**src/rtl/cache_pkg.sv**
```systemverilog
// Shared cache definitions: geometry, refill FSM states, miss payload and
// address field extraction helpers.
package cache_pkg;

  localparam int unsigned ADDR_W     = 32;
  localparam int unsigned NUM_SETS   = 128;
  localparam int unsigned NUM_WAYS   = 4;
  localparam int unsigned LINE_BYTES = 64;
  localparam int unsigned BEAT_W     = 32;
  localparam int unsigned LINE_W     = LINE_BYTES * 8;
  localparam int unsigned BEATS      = LINE_W / BEAT_W;
  localparam int unsigned OFFSET_W   = $clog2(LINE_BYTES);
  localparam int unsigned INDEX_W    = $clog2(NUM_SETS);
  localparam int unsigned TAG_W      = ADDR_W - INDEX_W - OFFSET_W;
  localparam int unsigned WAY_W      = $clog2(NUM_WAYS);
  localparam int unsigned BEAT_CNT_W = $clog2(BEATS);

  typedef enum logic [2:0] {
    RF_IDLE,
    RF_REQ,
    RF_WAIT,
    RF_FILL,
    RF_REPLAY
  } refill_state_e;

  // Everything needed to replay the original access after the refill.
  typedef struct packed {
    logic [ADDR_W-1:0] pc;
    logic [ADDR_W-1:0] addr;
    logic              is_store;
    logic              store_byte;
    logic              from_lsq;
    logic [ADDR_W-1:0] store_data;
  } miss_req_t;

  function automatic logic [TAG_W-1:0] get_tag(input logic [ADDR_W-1:0] addr);
    return addr[ADDR_W-1 -: TAG_W];
  endfunction

  function automatic logic [INDEX_W-1:0] get_index(input logic [ADDR_W-1:0] addr);
    return addr[OFFSET_W +: INDEX_W];
  endfunction

  function automatic logic [OFFSET_W-1:0] get_offset(input logic [ADDR_W-1:0] addr);
    return addr[OFFSET_W-1:0];
  endfunction

endpackage

```
**src/rtl/refill_victim_sel.sv**
```systemverilog
// Per-set round-robin victim pointer array.
//   rd_index_i  -> rd_way_c   : combinational read of the set's pointer
//   inc_i, inc_index_i        : advance that set's pointer (wraps mod NUM_WAYS)
//   rstn                      : synchronous, active-low; clears every pointer
module refill_victim_sel
  import cache_pkg::*;
(
  input  logic               clk,
  input  logic               rstn,
  input  logic [INDEX_W-1:0] rd_index_i,
  output logic [WAY_W-1:0]   rd_way_c,
  input  logic               inc_i,
  input  logic [INDEX_W-1:0] inc_index_i
);

  logic [WAY_W-1:0] ptr_q [NUM_SETS];

  // Pointer storage; natural WAY_W-bit overflow gives the wrap.
  always_ff @(posedge clk) begin
    if (!rstn) begin
      for (int unsigned s = 0; s < NUM_SETS; s++) begin
        ptr_q[s] <= '0;
      end
    end else if (inc_i) begin
      ptr_q[inc_index_i] <= ptr_q[inc_index_i] + WAY_W'(1);
    end
  end

  assign rd_way_c = ptr_q[rd_index_i];

endmodule

```
**src/rtl/cache_refill_unit.sv**
```systemverilog
// Blocking miss handler: accepts one miss, reads the line as BEATS sequential
// beats, writes it into the cache with a round-robin victim, then replays the
// original request.
//   miss_*    : miss request from the cache pipeline (accepted in IDLE only)
//   mem_req_* : beat read request, valid/ready handshake
//   mem_rsp_* : beat data, consumed only while waiting for a beat
//   fill_*    : one-cycle line write; payload holds its value between fills
//   replay_*  : captured request returned to the pipeline, valid/ready
//   busy      : refill in progress
module cache_refill_unit
  import cache_pkg::*;
(
  input  logic                clk,
  input  logic                rstn,
  input  logic                miss_valid,
  output logic                miss_ready,
  input  logic [ADDR_W-1:0]   miss_pc,
  input  logic [ADDR_W-1:0]   miss_addr,
  input  logic                miss_is_store,
  input  logic                miss_store_byte,
  input  logic                miss_from_lsq,
  input  logic [ADDR_W-1:0]   miss_store_data,
  output logic                mem_req_valid,
  input  logic                mem_req_ready,
  output logic [ADDR_W-1:0]   mem_req_addr,
  input  logic                mem_rsp_valid,
  input  logic [BEAT_W-1:0]   mem_rsp_data,
  output logic                fill_valid,
  output logic [INDEX_W-1:0]  fill_index,
  output logic [TAG_W-1:0]    fill_tag,
  output logic [WAY_W-1:0]    fill_way,
  output logic [LINE_W-1:0]   fill_data,
  output logic                replay_valid,
  input  logic                replay_ready,
  output logic [ADDR_W-1:0]   replay_pc,
  output logic [ADDR_W-1:0]   replay_addr,
  output logic [ADDR_W-1:0]   replay_store_data,
  output logic                replay_is_store,
  output logic                replay_store_byte,
  output logic                replay_from_lsq,
  output logic                busy
);

  localparam int unsigned WORD_LSB_W = OFFSET_W - BEAT_CNT_W;

  refill_state_e         state_q, state_d;
  logic [BEAT_CNT_W-1:0] beat_q, beat_d;
  logic [LINE_W-1:0]     line_q, line_d;
  miss_req_t             req_q, req_d;
  logic                  fill_load;
  logic                  victim_inc;
  logic [WAY_W-1:0]      victim_way;
  logic [INDEX_W-1:0]    cur_index;

  logic                  miss_ready_q;
  logic                  mem_req_valid_q;
  logic [ADDR_W-1:0]     mem_req_addr_q;
  logic                  fill_valid_q;
  logic [INDEX_W-1:0]    fill_index_q;
  logic [TAG_W-1:0]      fill_tag_q;
  logic [WAY_W-1:0]      fill_way_q;
  logic [LINE_W-1:0]     fill_data_q;
  logic                  replay_valid_q;
  logic                  busy_q;

  assign cur_index = get_index(req_q.addr);

  refill_victim_sel u_victim_sel (
    .clk         (clk),
    .rstn        (rstn),
    .rd_index_i  (cur_index),
    .rd_way_c    (victim_way),
    .inc_i       (victim_inc),
    .inc_index_i (cur_index)
  );

  // Next-state, beat assembly and capture.
  always_comb begin
    state_d    = state_q;
    beat_d     = beat_q;
    line_d     = line_q;
    req_d      = req_q;
    victim_inc = 1'b0;
    fill_load  = 1'b0;
    unique case (state_q)
      RF_IDLE: begin
        if (miss_valid) begin
          req_d.pc         = miss_pc;
          req_d.addr       = miss_addr;
          req_d.is_store   = miss_is_store;
          req_d.store_byte = miss_store_byte;
          req_d.from_lsq   = miss_from_lsq;
          req_d.store_data = miss_store_data;
          beat_d           = '0;
          state_d          = RF_REQ;
        end
      end
      RF_REQ: begin
        // mem_req_valid is high for the whole of REQ
        if (mem_req_ready) begin
          state_d = RF_WAIT;
        end
      end
      RF_WAIT: begin
        if (mem_rsp_valid) begin
          for (int unsigned b = 0; b < BEATS; b++) begin
            if (beat_q == BEAT_CNT_W'(b)) begin
              line_d[b*BEAT_W +: BEAT_W] = mem_rsp_data;
            end
          end
          if (beat_q == BEAT_CNT_W'(BEATS - 1)) begin
            fill_load = 1'b1;
            state_d   = RF_FILL;
          end else begin
            beat_d  = beat_q + BEAT_CNT_W'(1);
            state_d = RF_REQ;
          end
        end
      end
      RF_FILL: begin
        victim_inc = 1'b1;
        state_d    = RF_REPLAY;
      end
      RF_REPLAY: begin
        if (replay_ready) begin
          state_d = RF_IDLE;
        end
      end
      default: state_d = RF_IDLE;
    endcase
  end

  // State and registered outputs; outputs are decoded from next state so they
  // line up with the state they describe.
  always_ff @(posedge clk) begin
    if (!rstn) begin
      state_q         <= RF_IDLE;
      beat_q          <= '0;
      line_q          <= '0;
      req_q           <= '0;
      miss_ready_q    <= 1'b1;
      mem_req_valid_q <= 1'b0;
      mem_req_addr_q  <= '0;
      fill_valid_q    <= 1'b0;
      fill_index_q    <= '0;
      fill_tag_q      <= '0;
      fill_way_q      <= '0;
      fill_data_q     <= '0;
      replay_valid_q  <= 1'b0;
      busy_q          <= 1'b0;
    end else begin
      state_q         <= state_d;
      beat_q          <= beat_d;
      line_q          <= line_d;
      req_q           <= req_d;
      miss_ready_q    <= (state_d == RF_IDLE);
      mem_req_valid_q <= (state_d == RF_REQ);
      mem_req_addr_q  <= {req_d.addr[ADDR_W-1:OFFSET_W], beat_d, WORD_LSB_W'(0)};
      fill_valid_q    <= fill_load;
      replay_valid_q  <= (state_d == RF_REPLAY);
      busy_q          <= (state_d != RF_IDLE);
      // Victim is read before this set's pointer advances in FILL.
      if (fill_load) begin
        fill_index_q <= cur_index;
        fill_tag_q   <= get_tag(req_q.addr);
        fill_way_q   <= victim_way;
        fill_data_q  <= line_d;
      end
    end
  end

  assign miss_ready        = miss_ready_q;
  assign mem_req_valid     = mem_req_valid_q;
  assign mem_req_addr      = mem_req_addr_q;
  assign fill_valid        = fill_valid_q;
  assign fill_index        = fill_index_q;
  assign fill_tag          = fill_tag_q;
  assign fill_way          = fill_way_q;
  assign fill_data         = fill_data_q;
  assign replay_valid      = replay_valid_q;
  assign replay_pc         = req_q.pc;
  assign replay_addr       = req_q.addr;
  assign replay_store_data = req_q.store_data;
  assign replay_is_store   = req_q.is_store;
  assign replay_store_byte = req_q.store_byte;
  assign replay_from_lsq   = req_q.from_lsq;
  assign busy              = busy_q;

endmodule

```
**config.mk**
```make
export PLATFORM = ihp-sg13g2
export DESIGN_NAME = cache_refill_unit
export DESIGN_NICKNAME = d
export VERILOG_FILES = /design/src/rtl/cache_pkg.sv /design/src/rtl/refill_victim_sel.sv /design/src/rtl/cache_refill_unit.sv
export SDC_FILE = /design/constraint.sdc
export NUM_CORES = 2
export LEC_CHECK = 0
export BUFFER_PORTS_ARGS = -buffer_cell sg13g2_buf_4
export CELL_PAD_IN_SITES_DETAIL_PLACEMENT = 0
export CELL_PAD_IN_SITES_GLOBAL_PLACEMENT = 1
export CORE_MARGIN = 30
export CORE_UTILIZATION = 45
export CTS_BUF_LIST = sg13g2_buf_2
export DETAILED_ROUTE_END_ITERATION = 8
export GPL_ROUTABILITY_DRIVEN = 0
export PLACE_DENSITY = 0.86
export SLEW_MARGIN = 20
export SYNTH_ARGS = -nofsm -noshare
export SYNTH_HDL_FRONTEND = slang
export SYNTH_SLANG_ARGS = --single-unit
export TNS_END_PERCENT = 5
```
**constraint.sdc**
```tcl
create_clock -name clk -period 2.15 [get_ports clk]
set_clock_uncertainty 0.05 [all_clocks]
set_input_delay 0.215 -clock clk [delete_from_list [all_inputs] [get_ports clk]]
set_output_delay 0.215 -clock clk [all_outputs]
set_load 0.02 [all_outputs]
```
Word-level counts from Yosys, hierarchy flattened
Memory sizes are Yosys's and may differ from the RTL's. A register that Yosys moved wholly into a read port is not among the register bits.
Index checks and enable logic that the tools add are counted.
{"block": "totals", "reg_bits": 1195, "latch_bits": 0, "ram_bits": 256, "rom_bits": 0, "wordCells": 93, "mem_count": 1}
{"memory": "u_victim_sel.ptr_q", "depth": 128, "word_bits": 2, "rd": 1, "rd_clocked_by_memory_dff": 1, "wr": 128, "line": "refill_victim_sel.sv:16", "source": "logic [WAY_W-1:0] ptr_q [NUM_SETS];"}
{"block": "classes", "n_addsub": 2, "multipliers": 0, "div_mod_pow": 0, "n_lt_le_gt_ge": 0, "eq_ne": 21, "n_shift": 0, "mux": 42, "bitwise": 0, "reduce_logical": 6}
{"op": "512-bit 2-to-1 mux", "count": 2}
{"op": "32-bit 2-to-1 mux", "count": 16}
{"op": "67-bit 2-to-1 mux", "count": 2}
{"op": "4-bit equality test (second input constant)", "count": 8}
{"op": "4-bit by 3-bit equality test with 1-bit output (second input constant)", "count": 4}
{"op": "3-bit case mux with 5 select lines", "count": 1}
{"op": "7-bit 2-to-1 mux", "count": 2}
{"op": "3-bit 2-to-1 mux", "count": 4}
{"op": "4-bit 2-to-1 mux", "count": 3}
{"op": "1-bit 2-to-1 mux", "count": 9}
{"op": "4-bit by 2-bit equality test with 1-bit output (second input constant)", "count": 2}
{"op": "4-bit case mux with 2 select lines", "count": 1}
{"op": "3-bit by 1-bit equality test with 1-bit output (second input constant)", "count": 2}
{"op": "3-bit by 2-bit equality test with 1-bit output (second input constant)", "count": 2}
{"op": "3-bit equality test (second input constant)", "count": 2}
{"op": "3-bit zero test", "count": 2}
{"op": "4-bit by 1-bit adder with 4-bit output (second input constant)", "count": 1}
{"op": "4-bit by 1-bit equality test with 1-bit output (second input constant)", "count": 1}
{"op": "4-bit zero test", "count": 1}
{"op": "2-bit 2-to-1 mux", "count": 2}
{"op": "3-bit nonzero test", "count": 1}
{"op": "2-bit by 1-bit adder with 2-bit output (second input constant)", "count": 1}
{"op": "2-bit AND reduction", "count": 1}
{"op": "2-bit OR reduction", "count": 1}

Depth between registers and ports, before layout
{"block": "logic_depth", "depth_word": 7, "ltp_mapped": 16}

Cells and area by module
Synthesis repeated with hierarchy kept, for this count alone.
{"block": "unflattened", "hier_cells": 6194, "area_unflattened_um2": 118288.7}
{"module": "cache_refill_unit", "n_inst": 1, "cells_each": 4619, "area_each_um2": 89261.2, "seq_area_each_um2": 55357.3}
{"module": "refill_victim_sel", "n_inst": 1, "cells_each": 1575, "area_each_um2": 29027.5, "seq_area_each_um2": 12541.1}

Worst setup path before layout
No wires, ideal clock.
{"block": "synth_path", "kind": "reg-to-reg", "start": "register req_q, in the netlist replay_addr[6]", "end": "memory u_victim_sel.ptr_q[28][1] in the netlist's numbering", "setup_time_ns": 0.118, "arrival_ns": 1.814, "setup_slack_ns": 0.168, "path_stages_with_launch": 14, "path_buffers": 7, "period_less_slack_ns": 1.982, "cell_sequence": "dfrbpq_1 -> buf_8 -> buf_16 -> buf_4 -> buf_8 -> mux4_1 -> a221oi_1 -> nand4_1 -> nor4_2 -> xor2_1 -> buf_8 -> buf_16 -> buf_16 -> mux2_1"}
{"item": "start, declared", "line": "cache_refill_unit.sv:49", "source": "miss_req_t req_q, req_d;"}
{"item": "start signal, assigned", "line": "cache_refill_unit.sv:155", "source": "req_q <= req_d;"}
{"item": "end, declared", "line": "refill_victim_sel.sv:16"}

==> impl_metrics.csv <==
group,metric,value,unit
power,vdd_drop_max,12.6,mV
route,num_vias,51500,
power,power_density,328,nW/µm²
clock_tree,cts-root-buf,"buf_2",
flow_run,maxCapViolations,0,
power,finalPower,49.2,mW
route,drc,0,
route,dr.pass1.iters,5,
timing,setup_ws,-0.0196,ns
placed_design,post-dp-hpwl,247,mm
power,power.share.clock,22.9,%
critical_path,startpoint,"replay_addr[8]",
critical_path,required,2.85,ns
synth,synth_top_area_share,58.9,%
critical_path,end_kind,"register",
worst_hold_path,worstHoldStart,"mem_rsp_data[30]",
layout,fin_nets,9293,
layout,finalNonFillerCells,9376,
clock_tree,clock-sinks,1386,
timing,rsz0062_at_grt,"true",
grt,grt_pass1_vias,53500,
clock_tree,cts_made_buffers,413,
route,wl,327,mm
power,seq_power_share,70.9,%
timing,fin_crit,2.17,ns
layout,seqCellArea,67900,µm²
status,violations,"fanout limit, setup timing",
timing,setup_viol,39,
die,initial_core_util,45.4,%
power,switchingPower,8.71,mW
layout,syn2layout_area_growth,30.1,%
synth,ys_ff_latch,1386,
timing,setup_tns,-0.325,ns
die,die-area,320000,µm²
clock_tree,tritoncts,"built",
route,metal3WireLength,149,mm
timing,hold_viol,0,
die,die_x,566,µm
critical_path,cp_max_fo,8,
placed_design,place_ws,-0.208,ns
placed_design,place_inst,8393,
timing,fin_crit_sh,101,%
synth,yosys_warnings,1,
layout,drive_gt1_share,17.1,%
timing,slew_headroom,76.5,%
die,taps,0,
power,power_frac_comb,6.2,%
grt,grt_pass1_wl,456,mm
die,core,254000,µm²
route,wl_metal4,12.4,mm
critical_path,worstReg2RegStart,"replay_addr[8]",
clock_tree,htree_levels,6,
grt,grt_max_degree,17,
die,pin_count,813,
clock_tree,clk_latency,0.92,ns
critical_path,worst_ep_arrival_time,2.87,ns
synth,yosysTopAreaCell,"dfrbpq_1",
synth,synthDistinctLibCells,35,
critical_path,start_kind,"register",
die,std_cell_rows,133,
grt,overflow,0,
layout,fin_util,59.0,%
grt,gr-usage-all-layers,12.7,%
clock_tree,clock_path_buffers,4,
power,p_sw_share,17.7,%
critical_path,reg2regPathDepth,14,
critical_path,worst-setup-path-type,"reg -> reg",
layout,multi_input_area,40700,µm²
status,status,"finished with violations",
synth,synth.avg_cell_area,19.4,µm²
timing,drv_fanout,2,
synth,synth.area.top_cells,"dfrbpq_1, mux2_1, nor2_1",
synth,ys_seq_area_share,58.9,%
route,antenna_left,0,
synth,ys.flop_type,"dfrbpq_1",
power,p_leak,7460,nW
synth,synth_cells,5926,
route,vias_per_cell,5.50,
power,intPower,40.5,mW
worst_hold_path,min_path_cells,6,
route,first_iter_violations,3181,
timing,fmax,461,MHz
timing,tightest_slew,0.590,ns
grt,antenna_found_initial,12,
worst_hold_path,hp-class,"in -> reg",
layout,nFillCells,13000,
die,die_h,566,µm
placed_design,portBuffers,810,
synth,syn_area,115000,µm²
route,wl_per_cell,34.8,µm
route,wirelength_metal2,165,mm
clock_tree,clk_pin_slew,0.06,ns
timing,maxSlewViolCount,0,
-- what timing repair did --
item	in CTS	in global routing
gates resized for setup	28	82
endpoints found under the setup margin	569	707
pin swaps	6	7
setup buffers	1	12
hold buffers	317	18
hold endpoints to repair	1234	54
-- cell usage after synthesis, types with 6 or more instances --
| master | instances |
|---|---|
| nor3_1 | 468 |
| buf_4 | 72 |
| a22oi_1 | 48 |
| mux4_1 | 16 |
| and2_1 | 754 |
| o21ai_1 | 41 |
| nand3_1 | 259 |
| nor2b_1 | 15 |
| buf_2 | 155 |
| a221oi_1 | 26 |
| mux2_1 | 754 |
| buf_8 | 47 |
| inv_1 | 6 |
| or2_1 | 7 |
| nand4_1 | 10 |
| nand2_1 | 393 |
| dfrbpq_1 | 1386 |
| buf_1 | 327 |
| a21oi_1 | 111 |
| buf_16 | 15 |
| nor2_1 | 974 |
| nand2b_1 | 18 |
-- state kept, by name (all words and copies together), names as in the netlist, 2 cells and up --
| signal | count |
|---|---|
| beat_q | 3 |
| fill_data | 512 |
| fill_index | 7 |
| fill_tag | 19 |
| fill_way | 2 |
| line_q | 480 |
| replay_addr | 32 |
| replay_pc | 32 |
| replay_store_data | 32 |
| state_q | 3 |
| u_victim_sel.ptr_q | 256 |
-- final timing paths --
path	endpoint	slack [ns]
max	u_victim_sel.ptr_q[87][1]	-0.02
min	fill_data[510]	0.21
max reg2reg	u_victim_sel.ptr_q[87][1]	-0.02
min reg2reg	fill_data[242]	0.25
-- final cells by class --
class                   instances  share of cell area, %
diodes                         11                 0.0399
clock buffers                 449                   2.72
clock inverters               175                  0.669
inverters                       9                 0.0387
multi-input cells            3913                   27.2
flip-flops and latches       1386                   45.3
tie cells                    1388                   6.72
repair buffers               2045                   17.4
-- worst max-delay path, cell delays in order (launching register included) --
cell and delay (ns):
dfrbpq_2 0.20, buf_8 0.09, buf_1 0.10, nor2b_2 0.14, buf_1 0.09, a22oi_1 0.11
a21oi_1 0.11, o21ai_1 0.15, nand4_1 0.16, nor4_2 0.20, xor2_1 0.17, buf_8 0.15
buf_16 0.10, buf_2 0.08, mux2_1 0.10
-- routing by layer --
metal,GRT usage (%),vias up,part of all wire (%)
Metal2,30.1,24200,51
Metal4,0.550,22,3.8
Metal5,0.0326,-,0.081
Metal1,-,25900,-
Metal3,21.0,1400,46
-- power by group through the flow --
stage | clock network [mW] | logic, mW | registers (mW)
after global placement | 0 | 2.35 | 35.5
after floorplan | 0 | 1.45 | 35.5
after CTS | 11.1 | 2.80 | 34.9
after detailed placement | 0 | 2.38 | 35.5
after global routing | 12.4 | 3.28 | 34.9
final | 11.3 | 3.06 | 34.9
-- kinds of logic (layout without fill, tap and decap cells) --
group                     Yosys count  count (layout)  synth area share, %
and+or+nand+nor                  2913            2913                 20.9
DFF                              1386            1386                 58.9
muxes                             770             770                 12.4
buffers and inverters             625            2678                 5.79
AOI/OAI and AO/OA                 229             229                 2.01
other                               2            1399               0.0126
xor gates and xnor gates            1               1               0.0126
-- placed cells by master (no fill, tap or decap), types with 2 or more instances in the layout --
cell type,netlist,routed
and2_2,0,2
inv_1,6,155
mux2_1,754,754
nand3_1,259,259
buf_1,327,613
nor2_1,974,970
dlygate4sd3_1,0,334
nand3b_1,3,3
buf_4,72,857
and4_1,4,3
nor4_2,2,2
and3_1,2,2
inv_2,2,27
a21oi_1,111,111
nor3_1,468,467
nor2b_2,1,4
nand4_1,10,10
buf_8,47,78
or2_1,7,7
buf_2,155,601
and2_1,754,752
nand2_2,0,3
a22oi_1,48,48
nor2_2,0,4
inv_4,1,2
a221oi_1,26,26
tiehi,1,1386
buf_16,15,10
dfrbpq_1,1386,1381
nor2b_1,15,12
tielo,1,2
antennanp,0,11
a21o_1,3,3
mux4_1,16,16
dfrbpq_2,0,5
nand2b_1,18,18
o21ai_1,41,41
nand2_1,393,390
-- stage by stage --
stage / cell area [µm²] / hold slack [ns]
floorplan: 125000 / 0.218
global placement: 139000 / 0.231
detailed placement: 139000 / 0.234
CTS: 149000 / 0.000118
global route: 150000 / 0.00355
finish: 150000 / 0.214
Power figures use the tool's default switching activity.
